File: config.mk
export PLATFORM = asap7
export DESIGN_NAME = joy_conditioner
export DESIGN_NICKNAME = d
export VERILOG_FILES = /design/src/rtl/joy_pkg.sv /design/src/rtl/joy_debounce.sv /design/src/rtl/joy_conditioner.sv
export SDC_FILE = /design/constraint.sdc
export NUM_CORES = 1
export LEC_CHECK = 0
export ABC_AREA = 1
export BUFFER_PORTS_ARGS = -buffer_cell BUFx3_ASAP7_75t_R
export CAP_MARGIN = 25
export CORE_ASPECT_RATIO = 2
export CORE_MARGIN = 0.75
export CORE_UTILIZATION = 60
export CORNER = TC
export DETAILED_ROUTE_END_ITERATION = 6
export PLACE_DENSITY_LB_ADDON = 0.08
export SETUP_SLACK_MARGIN = 15.0
export SLEW_MARGIN = 20
export SYNTH_ARGS = -nofsm -noshare
export SYNTH_HDL_FRONTEND = slang
export SYNTH_SLANG_ARGS = --single-unit
export TNS_END_PERCENT = 10
File: constraint.sdc
# times in ps, capacitances in fF
create_clock -name clk -period 335 [get_ports clk]
set_input_delay 16.75 -clock clk [delete_from_list [all_inputs] [get_ports clk]]
set_output_delay 16.75 -clock clk [all_outputs]
set_load 2 [all_outputs]
File: src/rtl/joy_pkg.sv
// Shared definitions for the joystick conditioning path: DCBAUDLR bit
// positions, CPC matrix row bit positions, autofire phase type and the
// helpers that turn a cleaned joystick byte into a matrix row byte.
package joy_pkg;

  // Raw / clean joystick byte layout (active-low): --DCBAUDLR
  localparam int unsigned JOY_RIGHT = 0;
  localparam int unsigned JOY_LEFT  = 1;
  localparam int unsigned JOY_DOWN  = 2;
  localparam int unsigned JOY_UP    = 3;
  localparam int unsigned JOY_FIRE1 = 4;
  localparam int unsigned JOY_FIRE2 = 5;

  // Number of meaningful bits per joystick
  localparam int unsigned JOY_BITS = 6;

  // CPC keyboard matrix row layout (active-low)
  localparam int unsigned ROW_UP    = 0;
  localparam int unsigned ROW_DOWN  = 1;
  localparam int unsigned ROW_LEFT  = 2;
  localparam int unsigned ROW_RIGHT = 3;
  localparam int unsigned ROW_FIRE2 = 4;
  localparam int unsigned ROW_FIRE1 = 5;

  localparam logic [7:0] JOY_RELEASED = 8'hFF;

  // Autofire phase: which half of the autofire period the held button is in
  typedef enum logic {
    PHASE_PRESSED  = 1'b0,
    PHASE_RELEASED = 1'b1
  } af_phase_t;

  // Opposing directions pressed together cancel each other out
  function automatic logic [7:0] socd_clean(input logic [7:0] j);
    logic [7:0] r;
    r = j;
    if (!j[JOY_UP] && !j[JOY_DOWN]) begin
      r[JOY_UP]   = 1'b1;
      r[JOY_DOWN] = 1'b1;
    end
    if (!j[JOY_LEFT] && !j[JOY_RIGHT]) begin
      r[JOY_LEFT]  = 1'b1;
      r[JOY_RIGHT] = 1'b1;
    end
    return r;
  endfunction

  // Reorder a DCBAUDLR byte into the CPC matrix row bit order
  function automatic logic [7:0] joy_to_row(input logic [7:0] j);
    logic [7:0] r;
    r            = JOY_RELEASED;
    r[ROW_UP]    = j[JOY_UP];
    r[ROW_DOWN]  = j[JOY_DOWN];
    r[ROW_LEFT]  = j[JOY_LEFT];
    r[ROW_RIGHT] = j[JOY_RIGHT];
    r[ROW_FIRE2] = j[JOY_FIRE2];
    r[ROW_FIRE1] = j[JOY_FIRE1];
    return r;
  endfunction

  // Next autofire phase when the half-period expires
  function automatic af_phase_t phase_flip(input af_phase_t p);
    return (p == PHASE_PRESSED) ? PHASE_RELEASED : PHASE_PRESSED;
  endfunction

endpackage

File: src/rtl/joy_debounce.sv
// Single-bit input conditioner: 2-flop synchroniser followed by a
// consecutive-cycle debounce counter. Idle/reset level is 1 (released).
module joy_debounce
  import joy_pkg::*;
#(
  parameter int unsigned DEBOUNCE_CYCLES = 50000
) (
  input  logic clk,
  input  logic reset,
  input  logic din,
  output logic dout
);

  localparam int unsigned CW = $clog2(DEBOUNCE_CYCLES) + 1;
  localparam logic [CW-1:0] DB_LAST = CW'(DEBOUNCE_CYCLES - 1);

  logic          sync1;
  logic          sync2;
  logic [CW-1:0] cnt;

  // Bring the asynchronous button level into the clk domain
  always_ff @(posedge clk) begin
    if (reset) begin
      sync1 <= 1'b1;
      sync2 <= 1'b1;
    end else begin
      sync1 <= din;
      sync2 <= sync1;
    end
  end

  // Flip the clean level only after DEBOUNCE_CYCLES consecutive differing cycles
  always_ff @(posedge clk) begin
    if (reset) begin
      cnt  <= '0;
      dout <= 1'b1;
    end else if (sync2 == dout) begin
      cnt <= '0;
    end else if (cnt == DB_LAST) begin
      cnt  <= '0;
      dout <= ~dout;
    end else begin
      cnt <= cnt + 1'b1;
    end
  end

endmodule

File: src/rtl/joy_conditioner.sv
// Joystick conditioner: debounces both raw joystick bytes, removes
// impossible direction pairs, applies optional autofire on Fire 1 and
// drives the registered CPC matrix rows 9 and 6 plus a change strobe.
module joy_conditioner
  import joy_pkg::*;
#(
  parameter int unsigned DEBOUNCE_CYCLES = 50000,
  parameter int unsigned AUTOFIRE_DIV    = 2500000
) (
  input  logic       clk,
  input  logic       reset,
  input  logic [7:0] joystick1,
  input  logic [7:0] joystick2,
  input  logic [1:0] autofire_en,
  output logic [7:0] joy1_clean,
  output logic [7:0] joy2_clean,
  output logic [7:0] row9_n,
  output logic [7:0] row6_n,
  output logic       changed
);

  localparam int unsigned NDB  = 2 * JOY_BITS;
  localparam int unsigned AF_W = $clog2(AUTOFIRE_DIV) + 1;
  localparam logic [AF_W-1:0] AF_LAST = AF_W'(AUTOFIRE_DIV - 1);

  logic [NDB-1:0] raw_bits;
  logic [NDB-1:0] clean_bits;
  logic [1:0]     fire1_mat;
  logic [7:0]     eff1;
  logic [7:0]     eff2;
  logic [7:0]     row9_next;
  logic [7:0]     row6_next;
  logic           unused_hi_bits;

  // Bits 7:6 of the raw bytes carry nothing
  assign unused_hi_bits = ^{joystick1[7:6], joystick2[7:6]};

  assign raw_bits = {joystick2[JOY_BITS-1:0], joystick1[JOY_BITS-1:0]};

  genvar gi;
  for (gi = 0; gi < NDB; gi++) begin : g_db
    joy_debounce #(
      .DEBOUNCE_CYCLES(DEBOUNCE_CYCLES)
    ) u_db (
      .clk  (clk),
      .reset(reset),
      .din  (raw_bits[gi]),
      .dout (clean_bits[gi])
    );
  end

  assign joy1_clean = {2'b11, clean_bits[JOY_BITS-1:0]};
  assign joy2_clean = {2'b11, clean_bits[NDB-1:JOY_BITS]};

  // Autofire: identical per-joystick logic. The counter and phase are
  // reset whenever Fire 1 is released, so a new press always starts in the
  // pressed phase with a zero count; no separate press-edge detector needed.
  genvar gj;
  for (gj = 0; gj < 2; gj++) begin : g_af
    logic            clean_fire1;
    logic [AF_W-1:0] cnt;
    af_phase_t       phase;

    assign clean_fire1 = clean_bits[gj*JOY_BITS + JOY_FIRE1];

    // Count held cycles and toggle the phase every AUTOFIRE_DIV of them
    always_ff @(posedge clk) begin
      if (reset) begin
        cnt   <= '0;
        phase <= PHASE_PRESSED;
      end else if (clean_fire1) begin
        cnt   <= '0;
        phase <= PHASE_PRESSED;
      end else if (cnt == AF_LAST) begin
        cnt   <= '0;
        phase <= phase_flip(phase);
      end else begin
        cnt <= cnt + 1'b1;
      end
    end

    // Enable only gates the output; the counter keeps running underneath
    assign fire1_mat[gj] = autofire_en[gj]
                         ? (clean_fire1 | (phase == PHASE_RELEASED))
                         : clean_fire1;
  end

  // Matrix-path bytes: clean values with SOCD cleaning and autofired Fire 1
  always_comb begin
    eff1            = socd_clean(joy1_clean);
    eff2            = socd_clean(joy2_clean);
    eff1[JOY_FIRE1] = fire1_mat[0];
    eff2[JOY_FIRE1] = fire1_mat[1];
    row9_next       = joy_to_row(eff1);
    row6_next       = joy_to_row(eff2);
  end

  // Register the matrix rows and flag any cycle in which either row moves
  always_ff @(posedge clk) begin
    if (reset) begin
      row9_n  <= JOY_RELEASED;
      row6_n  <= JOY_RELEASED;
      changed <= 1'b0;
    end else begin
      row9_n  <= row9_next;
      row6_n  <= row6_next;
      changed <= (row9_next != row9_n) || (row6_next != row6_n);
    end
  end

endmodule

==> flow_summary_export.csv, run 1 <==
group,metric,value,unit
layout,utilization,65.17,%
sta,tns,0,ps
clock_tree,cts_root_buffer,"BUFx8",
run_status,run_status,"finished clean",
route,via_per_inst,6.201,
route,wl_m2,1.165,mm
route,routed.top_layer,"M5",
power,p_int,1483,uW
clock_tree,cts.reportedPaths.clkPinSlew,17,ps
sta,worst_pin_slew,95.51,ps
clock_tree,cts_setup_buffers,0,
layout,multi_input_area,128.4,sq um
logic_synthesis,synthCells,1824,
setup_path,cp-start-kind,"flop",
global_route,grt_overflow,0,
power,powerDensity,7513,nW/um^2
power,pwr-share-clk,40.4,%
global_route,grt_max_degree,27,
setup_path,worst_setup_path_end_kind,"flop",
layout,drive_above_1_share,22.97,%
power,power.share.sequential,57.2,%
clock_tree,cts_tree,"built",
global_route,grtUsageTotal,9.143,%
layout,area_growth,7.501,%
power,vdd_drop_max,4.371,mV
power,sw_frac_of_total,20.73,%
route,antenna_left,0,
logic_synthesis,yosysUniqueCellTypes,32,
layout,fill_cells,2067,
power,p_sw,387.9,uW
power,comb_power_share,2.4,%
setup_path,path_class,"reg -> reg",
route,drc,0,
layout,nets,1932,
logic_synthesis,syn_avg_cell_area,0.1270,sq um
sta,hold_viol,0,
floorplan,initial_utilization,60.62,%
layout,seqCellArea,87.77,sq um
floorplan,die_w,15.40,um
route,wl_m3,1.992,mm
logic_synthesis,ys_seq_elements,301,
clock_tree,cts_resized,0,
place,routabilityCongestion,0.5339,
layout,finalInstanceArea,249.1,sq um
logic_synthesis,ys_seq_area_share,37.88,%
layout,layout_common_cells,"301 x DFFHQNx1, 289 x NOR2x1, 239 x INVx1",
floorplan,rows,102,
sta,setup-violations-final,0,
logic_synthesis,synth_area,231.7,sq um
setup_path,critPathMaxFanout,20,
route,num_vias,13171,
global_route,grt_pass1_wl,5.752,mm
place,portBuffers,40,
clock_tree,cts.path.max_buffers,3,
clock_tree,cts_max_level,1,
floorplan,fp.dieH,29.29,um
clock_tree,cts.sinks,301,
setup_path,cp.arrival,357,ps
floorplan,io_pins,53,
setup_path,critPathRequiredTime,406,ps
clock_tree,cts_inserted_buffers,16,
sta,fin_crit,285.7,ps
logic_synthesis,ys_warn_count,1,
sta,fmax,3500,MHz
sta,slew_headroom,70.15,%
route,dr_wl_m4,118,um
route,first_pass_iters,3,
sta,setup_ws,49.30,ps
hold_path,min_path_type,"in -> reg",
place,place_hpwl,2.577,mm
floorplan,fp.coreArea,382.2,sq um
route,route.detailed.wl_per_inst,1.572,um
power,finalPower,1871,uW
route,drt_iter0_drc,171,
sta,fin_skew,9.531,ps
route,wirelength,3.338,mm
layout,layout_commonest_cell,"DFFHQNx1",
power,p_leak,0.2196,uW
sta,fin_crit_sh,85.28,%
place,placed_area,238.7,sq um
clock_tree,clk_latency,87,ps
job,drv_cap,0,
floorplan,die-area,450.9,sq um
sta,drv_slew,0,
global_route,first_global_vias,13730,
layout,antenna_cells,0,
sta,rsz0062_at_grt,"no",
place,dpl_worst_slack,45.79,ps
## cell type report
type | instances | share of cell area (%)
Multi-Input combinational cell | 1224 | 51.55
Sequential cell | 301 | 35.24
Inverter | 254 | 4.589
Timing Repair Buffer | 107 | 3.494
Clock buffer | 23 | 2.494
Tap cell | 204 | 2.388
Tie cell | 8 | 0.1405
Clock inverter | 3 | 0.1054
## timing repair
item                       4_1_cts  5_1_grt
hold endpoints to repair        32        1
setup endpoints to repair        0        0
hold buffers                    52        1
## per-stage QoR
step | hold WS, ps | instances
finish | 5.097 | 2124
global route | 1.285 | 2124
CTS | 0.4896 | 2123
detailed placement | 41.96 | 2045
global placement | 41.81 | 2045
floorplan | 26.87 | 1831
## power groups by stage
stage	clock network, uW	logic (uW)	registers (uW)
after global routing	796	47.2	1070
final	756	44.9	1070
after global placement	0	34.3	1110
after CTS	769	44.7	1070
after detailed placement	0	34.6	1110
after floorplan	0	29.7	1110
## registers in the layout (all words and copies together), names as in the netlist
name and cells:
g_db.u_db.sync2 12, g_db.u_db.cnt 204, changed 1, row6_n 6
g_af.cnt 46, g_af.phase 2, row9_n 6, g_db.u_db.sync1 12
g_db.u_db.dout 12
## metal layers
layer / track usage (%) / vias to the layer above
M1: - / 5811
M2: 16.86 / 7091
M3: 23.47 / 227
M4: 1.284 / 42
M5: 1.749 / 0
M6: 0 / 0
M7: 0 / -
## synthesized netlist by cell type
cell type | n | area, sq um
OA21x2 | 34 | 3.470
INVx4 | 3 | 0.2624
BUFx4f | 1 | 0.1166
DFFHQNx1 | 301 | 87.77
NAND3x2 | 4 | 1.166
NOR3x2 | 1 | 0.2916
AND3x4 | 5 | 1.021
AND3x1 | 106 | 9.273
BUFx2 | 28 | 2.041
INVx3 | 1 | 0.07290
NOR2x2 | 13 | 1.895
TIEHIx1 | 1 | 0.04374
NAND2x1 | 233 | 20.38
AO21x1 | 40 | 3.499
AND2x2 | 99 | 8.661
INVx1 | 239 | 10.45
NAND3x1 | 61 | 9.783
XNOR2x2 | 29 | 4.651
OR2x2 | 22 | 1.925
NOR3x1 | 22 | 3.528
BUFx3 | 5 | 0.4374
OR4x1 | 3 | 0.3062
INVx2 | 11 | 0.6415
NOR2x1 | 289 | 25.28
AOI21x1 | 86 | 10.03
OR3x1 | 24 | 2.100
XOR2x2 | 67 | 10.75
NAND2x2 | 16 | 2.333
AND4x1 | 13 | 1.327
OAI21x1 | 54 | 6.299
BUFx6f | 10 | 1.458
AND2x4 | 3 | 0.4374
## worst max-delay path, stage by stage, from the launching register on
cell and delay [ps]:
DFFHQNx1 67, NOR2x2 25, NAND2x2 20, INVx1 12, NAND2x1 20, NOR2x1 25
AOI21x1 16, BUFx3 41, INVx2 23, AOI21x1 16
## cell families after synthesis
group,share of synthesized area (%)
AO/OA/AOI/OAI,10.06
XOR/XNOR,6.645
buffers and inverters,6.683
flip-flops,37.88
other,0.01888
AND/OR/NAND/NOR,38.72
## final timing paths
kind	slack [ps]	cells past startpoint	from	to
worst max-delay path	49	9	g_af[1].cnt[0]	g_af[1].cnt[20]
worst min-delay path	5	5	joystick2[4]	g_db[10].u_db.sync1
worst min register to register	42	1	g_db[8].u_db.sync1	g_db[8].u_db.sync2
worst max register to register	49	9	g_af[1].cnt[0]	g_af[1].cnt[20]
Note: power is estimated with default switching activity, not from simulation.
==> inputs of run 2 (changes only) <==
Settings changed: CORE_ASPECT_RATIO 2 to 0.6, CORE_MARGIN 0.75 to not set, SETUP_SLACK_MARGIN 15.0 to 50.0.
==> run 2 against run 1 <==
Against the previous run: sequential cell count stayed put; sequential share of layout area is 0.077 points higher; clock power is 2% higher; largest power group unchanged.
==> flow_summary_export.csv, run 2 (synthesis results as in run 1) <==
group,metric,value,unit
job,drv_cap,0,
clock_tree,cts_tree,"built",
clock_tree,cts.sinks,301,
layout,layout_commonest_cell,"DFFHQNx1",
power,powerDensity,7590,nW/um^2
global_route,grt_pass1_wl,5.532,mm
place,portBuffers,40,
sta,worst_pin_slew,98.26,ps
floorplan,fp.dieH,17.22,um
sta,fin_crit,277.4,ps
place,place_hpwl,2.454,mm
layout,largest_reg_flops,204,
route,via_per_inst,6.515,
sta,setup-violations-final,0,
setup_path,cp.arrival,349,ps
place,place_inst,1982,
layout,layout_common_cells,"301 x DFFHQNx1, 289 x NOR2x1, 239 x INVx1",
floorplan,die_w,27.37,um
floorplan,rows,56,
layout,area_growth,7.268,%
setup_path,reg2reg_from,"g_db[1].u_db.cnt[9]",
clock_tree,cts_inserted_buffers,17,
route,drc,0,
clock_tree,clk_latency,88,ps
sta,fmax,3605,MHz
power,finalPower,1886,uW
sta,fin_skew,8.802,ps
clock_tree,cts_max_level,1,
layout,largest-register,"g_db.u_db.cnt",
hold_path,min_path_type,"in -> reg",
route,drt_iter0_drc,218,
sta,hold_viol,0,
clock_tree,cts_root_buffer,"BUFx8",
setup_path,critPathRequiredTime,407,ps
place,routabilityCongestion,0.5475,
setup_path,crit_start,"g_db[1].u_db.cnt[9]",
sta,setup_ws,57.63,ps
setup_path,worst_setup_path_end_kind,"flop",
floorplan,fp.coreArea,382.9,sq um
clock_tree,cts.reportedPaths.clkPinSlew,19,ps
sta,rsz0062_at_grt,"yes",
layout,drive_above_1_share,23.45,%
sta,slew_headroom,69.30,%
layout,seqCellArea,87.77,sq um
setup_path,cp-start-kind,"flop",
global_route,grt_overflow,0,
layout,nets,1941,
sta,tns,0,ps
layout,utilization,64.91,%
floorplan,io_pins,53,
route,antenna_left,0,
place,dpl_worst_slack,39.94,ps
layout,multi_input_area,128.4,sq um
hold_path,worstHoldStart,"joystick1[0]",
route,first_pass_iters,4,
global_route,first_global_vias,12620,
power,vdd_drop_max,5.630,mV
floorplan,initial_utilization,60.51,%
layout,antenna_cells,0,
run_status,run_status,"finished clean",
sta,drv_slew,0,
route,wirelength,3.256,mm
layout,top_regs,"g_db.u_db.cnt x204, g_af.cnt x46",
global_route,grt_max_degree,26,
layout,fin_cells,2073,
route,num_vias,13505,
floorplan,die-area,471.3,sq um
layout,fill_cells,2045,
route,route.detailed.wl_per_inst,1.571,um
setup_path,path_class,"reg -> reg",
setup_path,critPathMaxFanout,9,
global_route,grtUsageTotal,8.369,%
power,p_leak,0.2217,uW
sta,fin_crit_sh,82.80,%
clock_tree,cts.path.max_buffers,3,
run 2: stage by stage:
stage          hold slack, ps  instance area [sq um]
4_1_cts                0.2048                  248.1
3_5_place_dp            41.99                  237.0
2_1_floorplan           26.87                  232.0
3_3_place_gp            41.84                  237.0
5_1_grt                 9.896                  248.5
6_report                15.25                  248.5
run 2: worst max-delay path: stages, from the launching register on:
cell and delay (ps):
DFFHQNx1 63, INVx1 27, NAND2x1 19, NOR2x1 12
INVx1 17, NOR3x1 19, AOI21x1 48, INVx4 31
AOI21x1 20
run 2: worst paths after layout:
| kind | to | slack (ps) | cells after the start |
|---|---|---|---|
| setup / recovery | g_db[1].u_db.cnt[14] | 58 | 8 |
| hold / removal | g_db[0].u_db.sync1 | 15 | 6 |
| setup reg to reg | g_db[1].u_db.cnt[14] | 58 | 8 |
| hold reg to reg | g_db[10].u_db.sync2 | 42 | 1 |
run 2: power by group:
group	switching, uW	internal [uW]	total [uW]
logic	23.9	21.9	45.9
clock network	376	393	769
registers	3.88	1070	1070
run 2: cell type report:
cell class / count / share of cell area [%]
multi-input cells: 1224 / 51.66
flip-flops and latches: 301 / 35.31
inverters: 254 / 4.605
repair buffers: 115 / 3.836
clock buffers: 25 / 2.487
well taps: 141 / 1.654
clock inverters: 5 / 0.2992
tie cells: 8 / 0.1408
run 2: what timing repair did:
action | CTS | global route
gates resized for setup | 1 | 3
hold buffers | 55 | 1
setup buffers | 2 | 3
setup endpoints to repair | 9 | 61
pin swaps | 1 | 4
endpoints found under the hold margin | 29 | 1
run 2: routing by layer:
metal	routed length (um)	vias to the layer above	share of wire (%)	GRT usage, %
M2	1565	7245	48	22.20
M7	0	-	0	0
M1	-	5832	-	-
M5	69	0	2.1	1.171
M3	1464	360	45	15.92
M4	156	68	4.8	1.551
M6	0	0	0	0
==> inputs of run 3 (changes only) <==
Settings changed: ABC_AREA 1 to 0.
Clock period 335 ps to 260 ps, I/O delays scaled along.
==> run 3 against run 2 <==
Against the previous run: the flow now finishes with violations (hold timing, setup timing); maximum frequency shrank 4.1%; cell count shrank 12%; count of clock-buffer cells in the layout grew 1; via count shrank 4.5%; sequential power grew 29%; worst hold slack lost 15 ps; sequential cell count is the same; worst setup slack lost 87 ps; critical path depth shrank 3; non-clock buffer count grew 281; die area shrank 18%.
==> flow_summary_export.csv, run 3 <==
group,metric,value,unit
run_status,run_status,"finished, violations left",
run_status,violations,"hold timing, setup timing",
sta,setup_ws,-29.33,ps
logic_synthesis,synth_comb_area_leader,"simple AND/OR/NAND/NOR gates",
layout,nets,1738,
sta,fin_skew,9.216,ps
setup_path,critPathMaxFanout,4,
logic_synthesis,synth_xor_area_share,5.631,%
global_route,grt_pass1_wl,5.326,mm
power,p_sw,495.6,uW
global_route,grt_max_degree,44,
logic_synthesis,synth-simple-area-share,39.59,%
job,drv_cap,0,
sta,hold_viol,1,
sta,rsz0062_at_grt,"yes",
floorplan,die_w,24.68,um
power,p_int,1922,uW
logic_synthesis,synth_area,185.1,sq um
clock_tree,cts_root_buffer,"BUFx8",
floorplan,io_pins,53,
sta,setup-violations-final,62,
logic_synthesis,synth_commonest_cells,"301 x DFFHQNx1, 211 x AND3x1, 188 x NAND2x1, 96 x OR3x1, 90 x OR2x2",
global_route,grt_overflow,0,
logic_synthesis,synth_area_leaders,"DFFHQNx1 47%, AND3x1 10%, NAND2x1 8.9%, OR3x1 4.5%, XOR2x2 4.5%",
floorplan,fp.dieH,15.61,um
setup_path,path_class,"reg -> reg",
route,num_vias,12891,
layout,largest_reg_flops,204,
floorplan,initial_utilization,60.61,%
route,via_per_inst,7.052,
power,comb_power_share,2.6,%
power,sw_frac_of_total,20.50,%
sta,fin_crit,289.3,ps
clock_tree,cts_max_level,1,
sta,slew_headroom,73.06,%
logic_synthesis,ys_seq_area_share,47.41,%
sta,tns,-533.6,ps
route,antenna_left,0,
setup_path,crit_start,"g_db[4].u_db.cnt[4]",
setup_path,reg2reg_from,"g_db[4].u_db.cnt[4]",
logic_synthesis,ys_seq_elements,301,
layout,antenna_cells,0,
clock_tree,clk_latency,86,ps
logic_synthesis,synth_compound_area_share,3.851,%
layout,layout_commonest_cell,"BUFx3",
clock_tree,cts_inserted_buffers,16,
logic_synthesis,async_reset_ff_share,0,%
power,p_leak,0.2579,uW
logic_synthesis,yosysUniqueCellTypes,28,
logic_synthesis,ys.flop_type,"DFFHQNx1",
route,first_pass_iters,4,
clock_tree,cts.path.max_buffers,3,
setup_path,critPathRequiredTime,333,ps
setup_path,cp.arrival,362,ps
layout,area_growth,23.67,%
hold_path,worstHoldStart,"reset",
setup_path,critPathBufInv,0,
layout,fill_cells,1498,
place,place_hpwl,2.301,mm
sta,holdWs,-0.2358,ps
place,routabilityCongestion,0.5571,
logic_synthesis,ys_warn_count,1,
clock_tree,cts_tree,"built",
global_route,first_global_vias,11907,
sta,worst_pin_slew,86.19,ps
logic_synthesis,yosysTopAreaCellShare,47.41,%
logic_synthesis,syn_avg_cell_area,0.1375,sq um
route,route.detailed.wl_per_inst,1.763,um
layout,largest-register,"g_db.u_db.cnt",
hold_path,min_path_type,"in -> reg",
setup_path,cpPeakStageDelay,59,ps
floorplan,die-area,385.1,sq um
setup_path,crit_chain,"OR5x1 > OR5x1 > OR5x1 > XOR2x2 > AND2x4",
power,vdd_drop_max,5.455,mV
layout,drive_above_1_share,38.95,%
layout,utilization,74.96,%
logic_synthesis,synthAdderAreaFrac,0,%
sta,fin_crit_sh,111.3,%
setup_path,cp_slowest_cell,"OR5x1",
place,place_inst,1712,
setup_path,path_delay_family,"simple AND/OR/NAND/NOR gates",
power,power.share.sequential,57.0,%
clock_tree,cts.sinks,301,
setup_path,cp-start-kind,"flop",
setup_path,worst_setup_path_end_kind,"flop",
floorplan,fp.coreArea,305.5,sq um
power,pwr-share-clk,40.5,%
setup_path,cpMostUsedCell,"OR5x1",
route,wirelength,3.223,mm
route,drt_iter0_drc,312,
global_route,grtUsageTotal,9.980,%
clock_tree,cts.reportedPaths.clkPinSlew,22,ps
logic_synthesis,synthCells,1346,
sta,drv_slew,0,
power,powerDensity,10560,nW/um^2
logic_synthesis,synth.most_common_cell,"DFFHQNx1",
logic_synthesis,yosys.area.top_type,"DFFHQNx1",
layout,top_regs,"g_db.u_db.cnt x204, g_af.cnt x46",
floorplan,rows,50,
sta,fmax,3456,MHz
route,drc,0,
place,portBuffers,40,
layout,fin_cells,1828,
layout,layout_common_cells,"306 x BUFx3, 300 x DFFHQNx1, 205 x AND3x1",
power,finalPower,2418,uW
-- run 3: layout make-up --
class,instances,area [sq um],area share [%]
timing repair buffer,396,35.87,15.66
tap,100,2.916,1.274
multi-input combinational,931,92.44,40.37
inverter,64,2.960,1.293
sequential,301,87.79,38.34
tie,8,0.3499,0.1528
clock inverter,2,0.2624,0.1146
clock buffer,26,6.386,2.789
-- run 3: tightest hold or removal path: cells and delay by family --
kind                   cells  cell delay (ps)
and+or+nand+nor            1                8
buffers and inverters      5               80
-- run 3: kinds of logic after synthesis --
family                    after synthesis
and+or+nand+nor                       800
DFF                                   301
buffers and inverters                 114
AOI/OAI and AO/OA                      65
xor gates and xnor gates               65
other                                   1
-- run 3: power groups by stage --
stage	clock network, uW	registers, uW	logic, uW
CTS	986	1380	61.3
global route	1020	1380	64.8
finish	979	1380	62.1
floorplan	0	1430	32.0
global placement	0	1430	45.9
detailed placement	0	1430	46.1
-- run 3: worst paths after layout --
check                          to  slack [ps]  depth (start not counted)
max reg2reg  g_db[4].u_db.cnt[15]         -29                          5
min            g_db[9].u_db.sync2        -0.2                          6
max          g_db[4].u_db.cnt[15]         -29                          5
min reg2reg    g_db[7].u_db.sync2          44                          1
-- run 3: per-stage QoR --
stage	cell area (sq um)	setup WS (ps)	hold slack, ps
2_1_floorplan	185.5	-62.40	23.12
3_3_place_gp	212.4	-30.93	38.00
3_5_place_dp	212.4	-36.31	38.14
4_1_cts	226.7	-30.36	0.6216
5_1_grt	229.0	-33.62	2.094
6_report	229.0	-29.33	-0.2358
-- run 3: per-layer routing --
metal / track usage [%] / wire length (um) / up-vias
M2: 26.33 / 1465 / 6969
M5: 1.522 / 69 / 0
M6: 0 / 0 / 0
M4: 1.637 / 199 / 74
M3: 19.18 / 1489 / 498
M1: - / - / 5350
M7: 0 / 0 / -
-- run 3: what timing repair did --
action | CTS | global route
gates cloned | 2 | 0
setup endpoints to repair | 252 | 252
hold endpoints to repair | 55 | 0
setup buffers | 16 | 14
gates resized for setup | 49 | 21
hold buffers | 56 | 0
pin swaps | 269 | 184
